[config.mk]
export PLATFORM = asap7
export DESIGN_NAME = led_pattern_gen
export DESIGN_NICKNAME = d
export VERILOG_FILES = /design/src/rtl/led_pattern_gen.sv
export SDC_FILE = /design/constraint.sdc
export NUM_CORES = 1
export LEC_CHECK = 0
export BUFFER_PORTS_ARGS = -buffer_cell BUFx2_ASAP7_75t_R
export CORE_MARGIN = 3
export CORE_UTILIZATION = 45
export CORNER = BC
export DETAILED_ROUTE_END_ITERATION = 10
export GPL_ROUTABILITY_DRIVEN = 0
export PLACE_DENSITY = 0.76
export SKIP_LAST_GASP = 1
export SLEW_MARGIN = 5
export SYNTH_ARGS = -nofsm -noshare
export SYNTH_HDL_FRONTEND = slang
export SYNTH_SLANG_ARGS = --single-unit
[constraint.sdc]
# times in ps, capacitances in fF
create_clock -name CLK -period 460 [get_ports CLK]
set_input_delay 69 -clock CLK [delete_from_list [all_inputs] [get_ports CLK]]
set_output_delay 69 -clock CLK [all_outputs]
set_load 5 [all_outputs]
[src/rtl/led_pattern_gen.sv]
// rtl/led_pattern_gen.sv - prescaled LED pattern generator (up, down, bouncing scan, blink)
module led_pattern_gen #(
  parameter int WIDTH = 8,
  parameter int PS_W  = 27
) (
  input  logic             CLK,
  input  logic             RST,
  input  logic             EN,
  input  logic [PS_W-1:0]  DIV,
  input  logic [1:0]       MODE,
  output logic [WIDTH-1:0] OUT,
  output logic             TICK
);

  localparam logic [1:0] M_UP    = 2'b00;
  localparam logic [1:0] M_DOWN  = 2'b01;
  localparam logic [1:0] M_SCAN  = 2'b10;
  localparam logic [1:0] M_BLINK = 2'b11;

  logic [PS_W-1:0]  cnt_q, cnt_d;
  logic [WIDTH-1:0] out_q, out_d;
  logic             tick_q, tick_d;
  logic [1:0]       mode_q, mode_d;
  logic             dir_left_q, dir_left_d;

  logic [WIDTH-1:0] out_init;
  logic [WIDTH-1:0] out_next;
  logic             dir_next;

  always_comb begin
    case (MODE)
      M_DOWN:  out_init = '1;
      M_SCAN:  out_init = WIDTH'(1);
      default: out_init = '0;
    endcase
  end

  // Scan bounces off each end without repeating the endpoint; a single LED never moves.
  always_comb begin
    out_next = out_q;
    dir_next = dir_left_q;
    case (mode_q)
      M_UP:    out_next = out_q + WIDTH'(1);
      M_DOWN:  out_next = out_q - WIDTH'(1);
      M_BLINK: out_next = ~out_q;
      M_SCAN: begin
        if (WIDTH > 1) begin
          if (dir_left_q) begin
            if (out_q[WIDTH-1]) begin
              out_next = out_q >> 1;
              dir_next = 1'b0;
            end else begin
              out_next = out_q << 1;
            end
          end else begin
            if (out_q[0]) begin
              out_next = out_q << 1;
              dir_next = 1'b1;
            end else begin
              out_next = out_q >> 1;
            end
          end
        end
      end
      default: out_next = out_q;
    endcase
  end

  always_comb begin
    cnt_d      = cnt_q;
    out_d      = out_q;
    tick_d     = 1'b0;
    mode_d     = mode_q;
    dir_left_d = dir_left_q;
    if (MODE != mode_q) begin
      mode_d     = MODE;
      out_d      = out_init;
      cnt_d      = '0;
      dir_left_d = 1'b1;
    end else if (EN) begin
      // >= lets a lowered DIV terminate an over-long period on the next edge
      if (cnt_q >= DIV) begin
        cnt_d      = '0;
        tick_d     = 1'b1;
        out_d      = out_next;
        dir_left_d = dir_next;
      end else begin
        cnt_d = cnt_q + PS_W'(1);
      end
    end
  end

  always_ff @(posedge CLK) begin
    if (RST) begin
      cnt_q      <= '0;
      out_q      <= out_init;
      tick_q     <= 1'b0;
      mode_q     <= MODE;
      dir_left_q <= 1'b1;
    end else begin
      cnt_q      <= cnt_d;
      out_q      <= out_d;
      tick_q     <= tick_d;
      mode_q     <= mode_d;
      dir_left_q <= dir_left_d;
    end
  end

  assign OUT  = out_q;
  assign TICK = tick_q;

endmodule

Yosys cells after proc, flatten, opt, wreduce, memory -nomap -nowiden
Cells that the tools add are included.
Widths: inputs -> output; s select.
- add/subtract/negate cells: 3
- $lt $le $gt $ge: 1
- equality and inequality tests: 6
- mux-type cells: 16
- bitwise logic cells: 2
- reduce and logical (&&, ||, !) cells: 8
- operators with widths (cell ; number):
    $mux 8 ; 7
    $pmux 8 s4 ; 1
    $add 27x1->27 const B ; 1
    $ge 27x27->1 ; 1
    $mux 27 ; 1
    $pmux 8 s2 ; 1
    $add 8x1->8 const B ; 1
    $not 8->8 ; 1
    $sub 8x1->8 const B ; 1
    $eq 2x2->1 const B ; 3
    $reduce_bool 3->1 ; 2
    $eq 2x1->1 const B ; 2
    $mux 1 ; 4
    $mux 2 ; 2
    $reduce_and 3->1 ; 1
    $reduce_or 3->1 ; 1
    $logic_not 2->1 ; 1
    $ne 2x2->1 ; 1
    $reduce_and 2->1 ; 1
    $reduce_bool 2->1 ; 1
    $reduce_or 2->1 ; 1
    $not 1->1 ; 1
- register bits: 39
- word-level logic and storage cells: 41

Depth between registers and ports, before layout
Gate-level depths: netlist (run 1).
- depth after elaboration: 7
- depth in mapped cells: 11

Least setup slack after synthesis (run 1)
No wires, ideal clock.
- path type: input to register
- start: input DIV[18]
- end: register out_q[7] (netlist: OUT[7])
- data arrival time: 277.6 ps
- setup slack: 175.3 ps
- stages: 8
- path through: XNOR2x2 -> OR5x1 -> OR5x1 -> NOR3x1 -> AOI211x1 -> AND2x2 -> BUFx4f -> OA21x2
- word-level cells in the longest chain between the ends: 3
- RTL lines (what ; line ; text):
    from (decl) ; 9 ; input logic [PS_W-1:0] DIV,
    $ge 27x27->1 ; 82 ; if (cnt_q >= DIV) begin
    $reduce_bool 3->1 (no line) ; n/a ;
    $reduce_and 2->1 (no line) ; n/a ;
    to (signal assigned) ; 96 ; out_q <= out_init;
    to (signal assigned) ; 102 ; out_q <= out_d;
    to (decl) ; 21 ; logic [WIDTH-1:0] out_q, out_d;
Every way passes these cells.
A chain may end at the register's enable or synchronous reset.

Final worst setup path (run 1)
- start: register mode_q[0]
- end: register out_q[6] (netlist: OUT[6])
- word-level cells in the longest chain between the ends: 6
- RTL lines (what ; line ; text):
    from (decl) ; 23 ; logic [1:0] mode_q, mode_d;
    from (signal assigned) ; 104 ; mode_q <= mode_d;
    $eq 2x2->1 (tied with other cells) ; 42 ; case (mode_q)
    $pmux 8 s4 ; 42 ;
    $mux 8 ; 82 ;
    $mux 8 ; 80 ; end else if (EN) begin
    $mux 8 ; 75 ; if (MODE != mode_q) begin
    $mux 8 ; 94 ; if (RST) begin
Several ways; a longest one is shown, not always the timed one. The select of a mux whose other input is x is not followed.

==> results list, run 1 <==
- Outcome: complete, no violations
- The average instance in the mapped netlist occupies 0.125 um2.
- Leaving out fill and tap cells, the most frequent cells in the layout are BUFx2 (46), DFFHQNx1 (39), AND3x1 (33).
* Share of the yosys chip area belonging to registers: 26.4%
- Post-CTS Resized: 0
- The number of antenna diodes in the final layout is 0.
* Mean routed wirelength per cell: 1.98 um
* First-pass GRT wire length: 1380 um
- Leakage power: 29.0 nW
* Shortest clock period the worst path allows after layout: 361 ps
* Root buf cell: BUFx2
- Number of global-route vias before repair: 2966
- Summing all placed instances gives a cell area of 46.1 um2.
- The hold violation count in the final report was 0.
- Worst-case clock buffer depth: 2
* TritonCTS clock tree: done
* Worst path bufs/invs: 2
- Number of primary I/O pins: 41
- Along the worst path, the maximum fanout reaches 17.
- Via density per instance: 7.30
* Vias post-DR: 3205
- The critical path is of the reg2reg type.
- Required time of the worst setup path: 488 ps
* Share of flip-flops with an asynchronous set or reset after synthesis: 0%
- For this design, the slowest cell found on the critical path is DFFHQNx1.
- Number of synthesized register bits: 39
- In this run, CTS created clock tree buffers numbering 5.
- Setup-failing EPs final: 0
- Across the routed clock network, the largest skew measured is 3.36 ps.
- STA classifies the critical path endpoint as a flip-flop.
- Worst-margin pin slew: 95.2 ps
- Synthesized-area fraction occupied by ao, oa, aoi and oai cells: 24.1%
- Max capacitance violation total: 0
- Global route total overflow: 0
- Wires add up to 870 um.
* Ratio of total power to cell area: 6230 nW/um2
- Summing all non-filler instances in the final layout gives an area of 46.7 um2.
* Cell-by-cell trace of the critical path: INVx1 > NAND2x1 > FAx1 > INVx1 > AND4x1 > OA21x2 > AO21x1 > AOI211x1 > AO31x2 > AOI22x1
- Hold Path Depth: 1
* Share of the synthesized netlist area taken by xor and xnor gates: 8.61%
- Filler-free cell count of the finished design: 439
* Type of origin of the critical path: flip-flop
- Relative to the synthesized area, the layout overhead comes to 8.65%.
* Setup repair bufs after CTS: 0
* Startpoint of the worst register-to-register path: mode_q[0]
* Arithmetic-cell share of the synthesized area counting full adders, half adders and majority gates: 2.00%
* Post-Route Setup TNS: 0 ps
- On the worst path, the slowest cell contributes a delay of 79 ps.
* Total die area: 249 um2
- Smallest setup slack after layout: 99.2 ps
- CTS H-tree lvls: 2
* Cell family with the largest share of critical-path delay: flip-flops
- Die Span Y: 15.8 um
* Detailed Place HPWL: 687 um
* Final Power: 291 uW
* Dpl cells: 431
- GRT Overall Usage: 4.15%
- The clock net in this run drives a total of 39 sinks.
- The count of buffers added on input and output ports is 40.
- For this run, the top clock speed supported by timing is 2770 MHz.
- The later pin in the worst-skew pair is clocked with a latency of 40 ps.
- Number of violations reported at the end of detailed-routing iteration 0: 49
- Endpoint of the worst hold-timing path: mode_q[1]
- The final number of max-transition violations came to 0.
- The worst register-to-register path ends at OUT[6].
- Synth Instances: 343
* Worst R2R Setup Slack: 99 ps
- Place WS: 107 ps
* Std-Cell Core Area: 91.9 um2
* Horizontal die dimension: 15.8 um
- Clock-pin slew was measured on the worst setup and hold paths at 27 ps.
- Drt first pass iters: 4
- In the final layout, the share of cells above drive strength 1 is 38.8%.
- Unrepaired setup endpoints after global routing: false
* Post-synthesis instance area: 43.0 um2
- Arrival time at the worst endpoint: 389 ps
- After synthesis, the netlist uses 38 different library cells.
- Dominant combinational cell family by area after synthesis: simple AND/OR/NAND/NOR gates
- Cell repeated most along the worst path: INVx1
- Across the VDD grid, the largest voltage drop is 1910 uV.
* Worst rel slew slack: 70.2%
- Maximum number of pins on one net before global-route repair: 32
- Nets: 401
* Share of synthesized cell area in and, or, nand and nor gates: 33.0%
- After detailed routing, the number of remaining DRC violations is 0.
- Prevailing post-synth register cell: DFFHQNx1
* Class of the tightest hold or removal check: in2reg
- Cell count of the worst reg-to-reg path: 10
- Share of the clock period used by the worst path after layout: 78.4%
* Standard-cell row count: 35
- Initial Util: 46.8%
- The number of nets handed over by synthesis was 376.
* Post-DRT Antenna Nets: 0
- Worst setup startpoint: mode_q[0]
* Most common cell after layout, fill and taps aside: BUFx2
- Beginning of the worst hold path: MODE[1]
- Count of hold-fix buffers inserted at cts: 0
- For this run, the number of Yosys warnings is 1.
==> routing by layer <==
metal | up-vias | wire length, um | track usage, %
M6 | 0 | 0 | 0
M3 | 206 | 391 | 7.53
M2 | 1673 | 332 | 9.52
M5 | 0 | 38 | 1.57
M7 | - | 0 | 0
M4 | 29 | 108 | 1.64
M1 | 1297 | - | -
==> flip-flops by register name (all words and copies together), names as in the netlist <==
name,cells
cnt_q,27
OUT,8
mode_q,2
TICK,1
dir_left_q,1
==> logic make-up after synthesis <==
kind of cell,Yosys count
buf+inv,38
xor+xnor,23
flops,39
compound gates,83
fa+ha+maj,6
simple gates,154
==> area by class of cell <==
cell class | instances | area [um2]
clock buffers | 6 | 0.437
clock inverters | 2 | 0.146
fillers | 494 | 45.1
inverters | 16 | 0.700
multi-input cells | 266 | 29.1
flip-flops and latches | 39 | 11.4
well taps | 70 | 2.04
repair buffers | 40 | 2.92
==> cells in the mapped netlist, types with 15 or more instances <==
library cell | n | share of area (%)
AND2x2 | 15 | 3.1
AND3x1 | 33 | 6.7
AO21x1 | 18 | 3.7
BUFx2 | 17 | 2.9
DFFHQNx1 | 39 | 26
INVx1 | 16 | 1.6
NAND2x1 | 28 | 5.7
OA21x2 | 16 | 3.8
OR2x2 | 19 | 3.9
OR3x1 | 24 | 4.9
OR4x1 | 17 | 4.0
XNOR2x2 | 17 | 6.3
==> report_power, final <==
part	switching, mW	internal, mW	leakage (nW)
Clock	0.0440	0.0199	0.359
Sequential	0.0123	0.132	6.30
Combinational	0.0408	0.0422	22.4
Total	0.0971	0.194	29.0
==> how the worst max path moves through the flow <==
stage	cells after the start	to	slack (ps)
floorplan	8	OUT[7]	175
global placement	10	OUT[6]	112
global route	10	OUT[6]	90
CTS	10	OUT[6]	106
detailed placement	10	OUT[6]	107
finish	10	OUT[6]	99
==> through the flow <==
stage	util (%)	hold WS, ps
finish	50.9	28.5
global route	50.9	25.8
global placement	50.2	45.1
CTS	50.9	28.1
detailed placement	50.2	45.6
floorplan	-	43.3
Power figures use the tool's default switching activity.
==> inputs of run 2 (changes only) <==
Clock period 460 ps to 370 ps, I/O delays scaled along.
==> run 2 against run 1 <==
Effect of this change:
- non-clock buffer count is 4 higher
- critical path depth decreased by 3
- worst setup slack lost 14 ps
- power is 29% higher
- global-route usage down 0.055 points
- fmax is 27% higher
- sequential power up 23%
- register-to-register slack got worse by 14 ps
==> results list, run 2 (synthesis gave the netlist of run 1 again) <==
- The global-route wire length before repair is 1350 um (-2.0%).
* Leakage power: 29.6 nW (+1.8%)
- The wire length per cell was 1.98 um (-0.33%).
* Number of violations reported at the end of detailed-routing iteration 0: 70 (+43%)
- Number of flip-flops under the largest register name: 27 (unchanged)
- Initial Util: 46.8% (unchanged)
- The total number of H-tree levels was 2 (unchanged).
- M2 Wirelength: 351 um (+5.7%)
- Setup-failing EPs final: 0 (unchanged)
- Routed M3 length: 394 um (+0.77%)
- Number of max-slew violations in the final report: 0 (unchanged)
- Area added between synthesis and finish: 9.83%
- The worst register-to-register path ends at cnt_q[23].
- The global-route usage over all layers is 4.10% (-0.055 points).
- Leading cell types in the layout, fill and taps excluded: BUFx2 (47), DFFHQNx1 (39), AND3x1 (33)
* Internal: 260 uW (+34%)
- Ranked by flip-flop count, first place goes to cnt_q.
- Beginning of the worst hold path: MODE[1]
- The total of fill cells in the finished design is 507 (+2.6%).
- Skew-Pair Late Insertion Delay: 39 ps (about the same)
- Fraction of final layout cells sized beyond drive strength 1: 39.4% (+0.66 points)
* Class of the tightest hold or removal check: in2reg
* Clock Sink Count: 39 (unchanged)
- By startpoint and endpoint, the worst setup path is classified as reg2reg.
- Number of primary I/O pins: 41 (unchanged)
- The post-CTS setup buffer count is 0 (unchanged).
- The detailed-router iteration count before antenna repair is 4 (unchanged).
- Count of antenna diodes in the layout: 0 (unchanged)
- Switching portion of total power: 30.9% (-2.5 points)
* Startpoint of the worst register-to-register path: cnt_q[3]
* Share of total power in combinational logic: 28.0% (-0.5 points)
- Dpl cells: 435 (+0.93%)
* Cell count of the worst reg-to-reg path: 7 (-3)
- The overall power after layout was 376 uW (+29%).
- Worst R2R Setup Slack: 85 ps (-14 ps)
- Post-Route Setup TNS: 0 ps (unchanged)
- Post-route standard cell area excluding fillers: 47.2 um2 (+1.1%)
- Nets: 405 (+1.0%)
- The worst path setup slack after routing came to 84.9 ps (-14.3 ps).
* Post-route core utilization: 51.4% (+0.56 points)
* Worst rel slew slack: 70.1% (-0.10 points)
* Clock-pin slew on the worst setup and hold paths: 25 ps (about the same)
* Unrepaired setup endpoints after global routing: false
- The half-perimeter wire length after placement is 691 um (+0.58%).
- Type of origin of the critical path: flip-flop
- M4 wire length: 90 um (-17%)
* Standard-cell row count: 35 (unchanged)
- Maximum fanout encountered on the critical timing path: 8 (-9)
- Shortest clock period the worst path allows after layout: 285 ps (-75.7 ps)
- The hold violation count in the final report is 0 (unchanged).
- Post-DRT Antenna Nets: 0 (unchanged)
- The post-placement worst setup slack is 68.3 ps (-39.0 ps).
- Endpoint of the worst hold-timing path: mode_q[1]
- The final clock period utilization by the worst path was 77.1% (-1.4 points).
* Most common cell after layout, fill and taps aside: BUFx2
- Clock Skews: 3.76 ps (+0.395 ps)
- Placed cell areas: 46.5 um2 (+0.76%)
- The number of instances resized during post-cts repair came to 0 (unchanged).
- TritonCTS built the clock tree.
- The worst setup path is captured at a flip-flop.
- The number of buffers added to fix hold violations after cts is 0 (unchanged).
* Outcome: complete, no violations
- The transition time at the pin with the least slew margin came to 95.5 ps (+0.329 ps).
- The number of vias per cell after detailed routing came to 7.26 (-0.53%).
- The largest buffer count on any clock path came to 2 (unchanged).
- The power density over the cells is 7970 nW/um2 (+28%).
* Psw: 116 uW (+20%)
- The cell count of the worst hold path is 1 (unchanged).
* Max capacitance violation total: 0 (unchanged)
* Std-Cell Core Area: 91.9 um2 (unchanged)
- Horizontal die dimension: 15.8 um (unchanged)
- The number of global-route vias before repair is 2872 (-3.2%).
- The largest vdd supply drop is 2220 uV (+16%).
- Root buf cell: BUFx2
- The final cell count without fillers came to 443 (+0.91%).
- The final hold slack came to 16.4 ps (-12.0 ps).
* Final WL: 875 um (+0.57%)
* Global route total overflow: 0 (unchanged)
- The number of port buffers came to 40 (unchanged).
- Required time of the worst setup path: 409 ps (-79 ps)
- Number of buffers inserted during clock tree synthesis: 5 (unchanged)
* Total die area: 249 um2 (unchanged)
- The share of total power in the clock network came to 24.9% (+2.9 points).
- The height of the die is 15.8 um (unchanged).
- Residual DRC count: 0 (unchanged)
- The critical path data arrival time came to 324 ps (-65 ps).
- The largest net degree at the start of global routing was 32 (unchanged).
- The share of power burned in registers was 47.0% (-2.5 points).
- Achievable clock frequency: 3510 MHz (+27%)
- Vias post-DR: 3217 (+0.37%)
## run 2: changes by cell type in the layout (fill, tap and decap cells not counted)
cell / previous run / this run
BUFx12: 0 / 1
BUFx2: 46 / 47
BUFx3: 0 / 4
INVx3: 2 / 0
## run 2: how the worst max path moves through the flow
stage / startpoint / end / cells past startpoint
after global placement: EN / cnt_q[23] / 8
after floorplan: DIV[18] / OUT[7] / 8
final: cnt_q[3] / cnt_q[23] / 7
after global routing: cnt_q[3] / cnt_q[23] / 7
after detailed placement: EN / cnt_q[23] / 8
after CTS: cnt_q[3] / cnt_q[23] / 7
## run 2: final cells by class
| cell class | count | area (um2) | share of cell area (%) |
|---|---|---|---|
| Tap cell | 70 | 2.04 | 4.32 |
| Clock buffer | 8 | 0.744 | 1.57 |
| Inverter | 16 | 0.700 | 1.48 |
| Multi-Input combinational cell | 266 | 29.1 | 61.6 |
| Timing Repair Buffer | 44 | 3.27 | 6.92 |
| Sequential cell | 39 | 11.4 | 24.1 |
## run 2: metal layers
layer / up-vias / global-route usage [%] / share of wire, %
M1: 1304 / - / -
M2: 1718 / 9.53 / 40
M3: 162 / 7.45 / 45
M4: 33 / 1.51 / 10
M5: 0 / 1.46 / 4.3
M6: 0 / 0 / 0
M7: - / 0 / 0
## run 2: worst max-delay path, cell delays in order (launching register included)
cell,delay (ps)
DFFHQNx1,52
OR4x1,29
OR4x1,45
OR5x1,45
OR5x1,45
OR5x1,37
OR2x2,18
AND3x2,12
## run 2: power groups by stage
stage / logic [mW] / clock network, mW / registers, mW
2_1_floorplan: 0.0964 / 0 / 0.174
3_3_place_gp: 0.105 / 0 / 0.183
3_5_place_dp: 0.106 / 0 / 0.183
4_1_cts: 0.106 / 0.0946 / 0.177
5_1_grt: 0.110 / 0.0994 / 0.178
6_report: 0.106 / 0.0938 / 0.177
==> inputs of run 3 (changes only) <==
Settings changed: PLACE_DENSITY 0.76 to 0.78.
Clock period 370 ps to 240 ps, I/O delays scaled along.
==> run 3 against run 2 <==
Effect of this change:
- non-clock buffer count grew 50
- final cell count grew 11%
- utilization grew 5.0 points
- sequential share of layout area shrank 2.1 points
- sequential power grew 49%
- worst hold slack lost 9.9 ps
- die area is the same
- power grew 62%
- count of clock-buffer cells in the layout shrank 2
==> results list, run 3 (synthesis gave the netlist of run 1 again) <==
- Total die area: 249 um2 (unchanged)
- Count of antenna diodes in the layout: 0 (unchanged)
- The number of vias in the routed layout was 3525 (+9.6%).
- Clock Sink Count: 39 (unchanged)
- Nets: 455 (+12%)
* Number of flip-flops under the largest register name: 27 (unchanged)
- The largest net degree at the start of global routing was 17 (-47%).
* Startpoint-to-endpoint class of the critical path: reg2reg
- The worst hold path belongs to the class in2reg.
- The number of max-cap violations was 0 (unchanged).
* Leakage power: 36.1 nW (+22%)
* Drt first pass iters: 4 (unchanged)
- Required time of the worst setup path: 273 ps (-136 ps)
* Worst rel slew slack: 83.8% (+14 points)
- Via density per instance: 7.15 (-1.5%)
- Worst-case clock buffer depth: 2 (unchanged)
- The placed standard-cell area came to 50.8 um2 (+9.3%).
- Final Hold Vio Count: 0 (unchanged)
- cnt_q holds more flip-flops than any other register.
- GRT Overall Usage: 4.47% (+0.37 points)
- Maximum fanout encountered on the critical timing path: 5 (-3)
* Type of origin of the critical path: flip-flop
* Post-route core utilization: 56.4% (+5.0 points)
- Number of input and output port buffers inserted: 40 (unchanged)
- Most common cell after layout, fill and taps aside: BUFx3
- The cell row count came to 35 (unchanged).
- Relative to the synthesized area, the layout overhead comes to 20.6%.
* TritonCTS clock tree: done
* Std-Cell Core Area: 91.9 um2 (unchanged)
- Smallest setup slack after layout: 2.29 ps (-82.6 ps)
- Number of global-route vias before repair: 3196 (+11%)
- The half-perimeter wire length after placement is 757 um (+9.5%).
- The total DRC errors in the routed layout is 0 (unchanged).
- Clock-pin slew on the worst setup and hold paths: 29 ps (+4 ps)
* Arrival time at the worst endpoint: 271 ps (-53 ps)
* Die Span Y: 15.8 um (unchanged)
- Ratio of total power to cell area: 11700 nW/um2 (+47%)
* Root buf cell: BUFx2
* Leading cell types in the layout, fill and taps excluded: BUFx3 (50), BUFx2 (47), DFFHQNx1 (38)
- Achievable clock frequency: 4210 MHz (+20%)
* Number of violations reported at the end of detailed-routing iteration 0: 57 (-19%)
- Nature of the critical path endpoint: flip-flop
* Clock Skews: 3.77 ps (+0.00976 ps)
- Skew-Pair Late Insertion Delay: 41 ps (+2 ps)
* Horizontal die dimension: 15.8 um (unchanged)
- The accumulated negative setup slack was 0 ps (unchanged).
- Setup-failing EPs final: 0 (unchanged)
* Fraction of final layout cells sized beyond drive strength 1: 47.0% (+7.6 points)
- Place WS: 1.42 ps (-66.9 ps)
- The initial core utilization came to 46.8% (unchanged).
- The number of top-level pins was 41 (unchanged).
- VDD IR-drop max: 3030 uV (+36%)
* Unrepaired setup endpoints after global routing: true
* Number of max-slew violations in the final report: 0 (unchanged)
- Post-DRT Antenna Nets: 0 (unchanged)
* Final WL: 938 um (+7.2%)
- The minimum clock period came to 238 ps (-47.4 ps).
- First-pass GRT wire length: 1490 um (+10%)
* Number of buffers inserted during clock tree synthesis: 5 (unchanged)
* Share of the clock period used by the worst path after layout: 99.0% (+22 points)
- Post-route standard cell area excluding fillers: 51.8 um2 (+9.8%)
- The transition time at the pin with the least slew margin came to 51.7 ps (-43.8 ps).
- Outcome: complete, no violations
- The total number of H-tree levels was 2 (unchanged).
- Global route total overflow: 0 (unchanged)
- The wire length per cell was 1.90 um (-3.7%).
run 3: cell type report:
class,instances,area [um2]
clock buffer,6,0.598
clock inverter,2,0.175
fill,471,40.0
inverter,16,0.700
multi-input combinational,266,29.2
sequential,39,11.4
tap,70,2.04
timing repair buffer,94,7.73
run 3: power by group:
part / switching (mW) / internal (mW) / total (mW)
Sequential: 0.0109 / 0.253 / 0.263
Clock: 0.0908 / 0.0627 / 0.153
Combinational: 0.0947 / 0.0967 / 0.191
Total: 0.196 / 0.412 / 0.608
run 3: final timing paths:
path | endpoint | from | slack (ps) | cells past startpoint
setup / recovery | cnt_q[22] | cnt_q[5] | 2 | 7
hold / removal | mode_q[1] | MODE[1] | 7 | 2
setup reg to reg | cnt_q[22] | cnt_q[5] | 2 | 7
hold reg to reg | cnt_q[26] | cnt_q[26] | 46 | 1
run 3: critical path: stages, from the launching register on:
cell and delay (ps):
DFFHQNx1 42, OR4x1 27, OR4x1 28, OR5x1 32, OR5x1 42, OR4x1 31
NAND2x1 9, AND3x1 18
run 3: per-stage QoR:
stage                     power, mW  std cells  hold slack [ps]
after global placement        0.461        482             40.6
final                         0.608        493             6.59
after global routing          0.625        493             5.02
after detailed placement      0.462        482             41.1
after CTS                     0.607        491             6.16
after floorplan               0.418        343             37.6
run 3: what timing repair did:
action,in CTS,in global routing
hold endpoints to repair,2,0
pin swaps,5,3
endpoints found under the setup margin,1,11
hold buffers,2,0
setup buffers,0,2
gates resized for setup,0,1
run 3: layer usage:
layer  part of all wire [%]  wire length [um]  up-vias  global-route usage, %
M1                        -                 -     1405                      -
M3                       50               466      183                   9.12
M2                       37               343     1905                   9.63
M5                      4.7                44        0                   1.62
M4                      8.8                83       32                   1.18
M6                        0                 0        0                      0
M7                        0                 0        -                      0
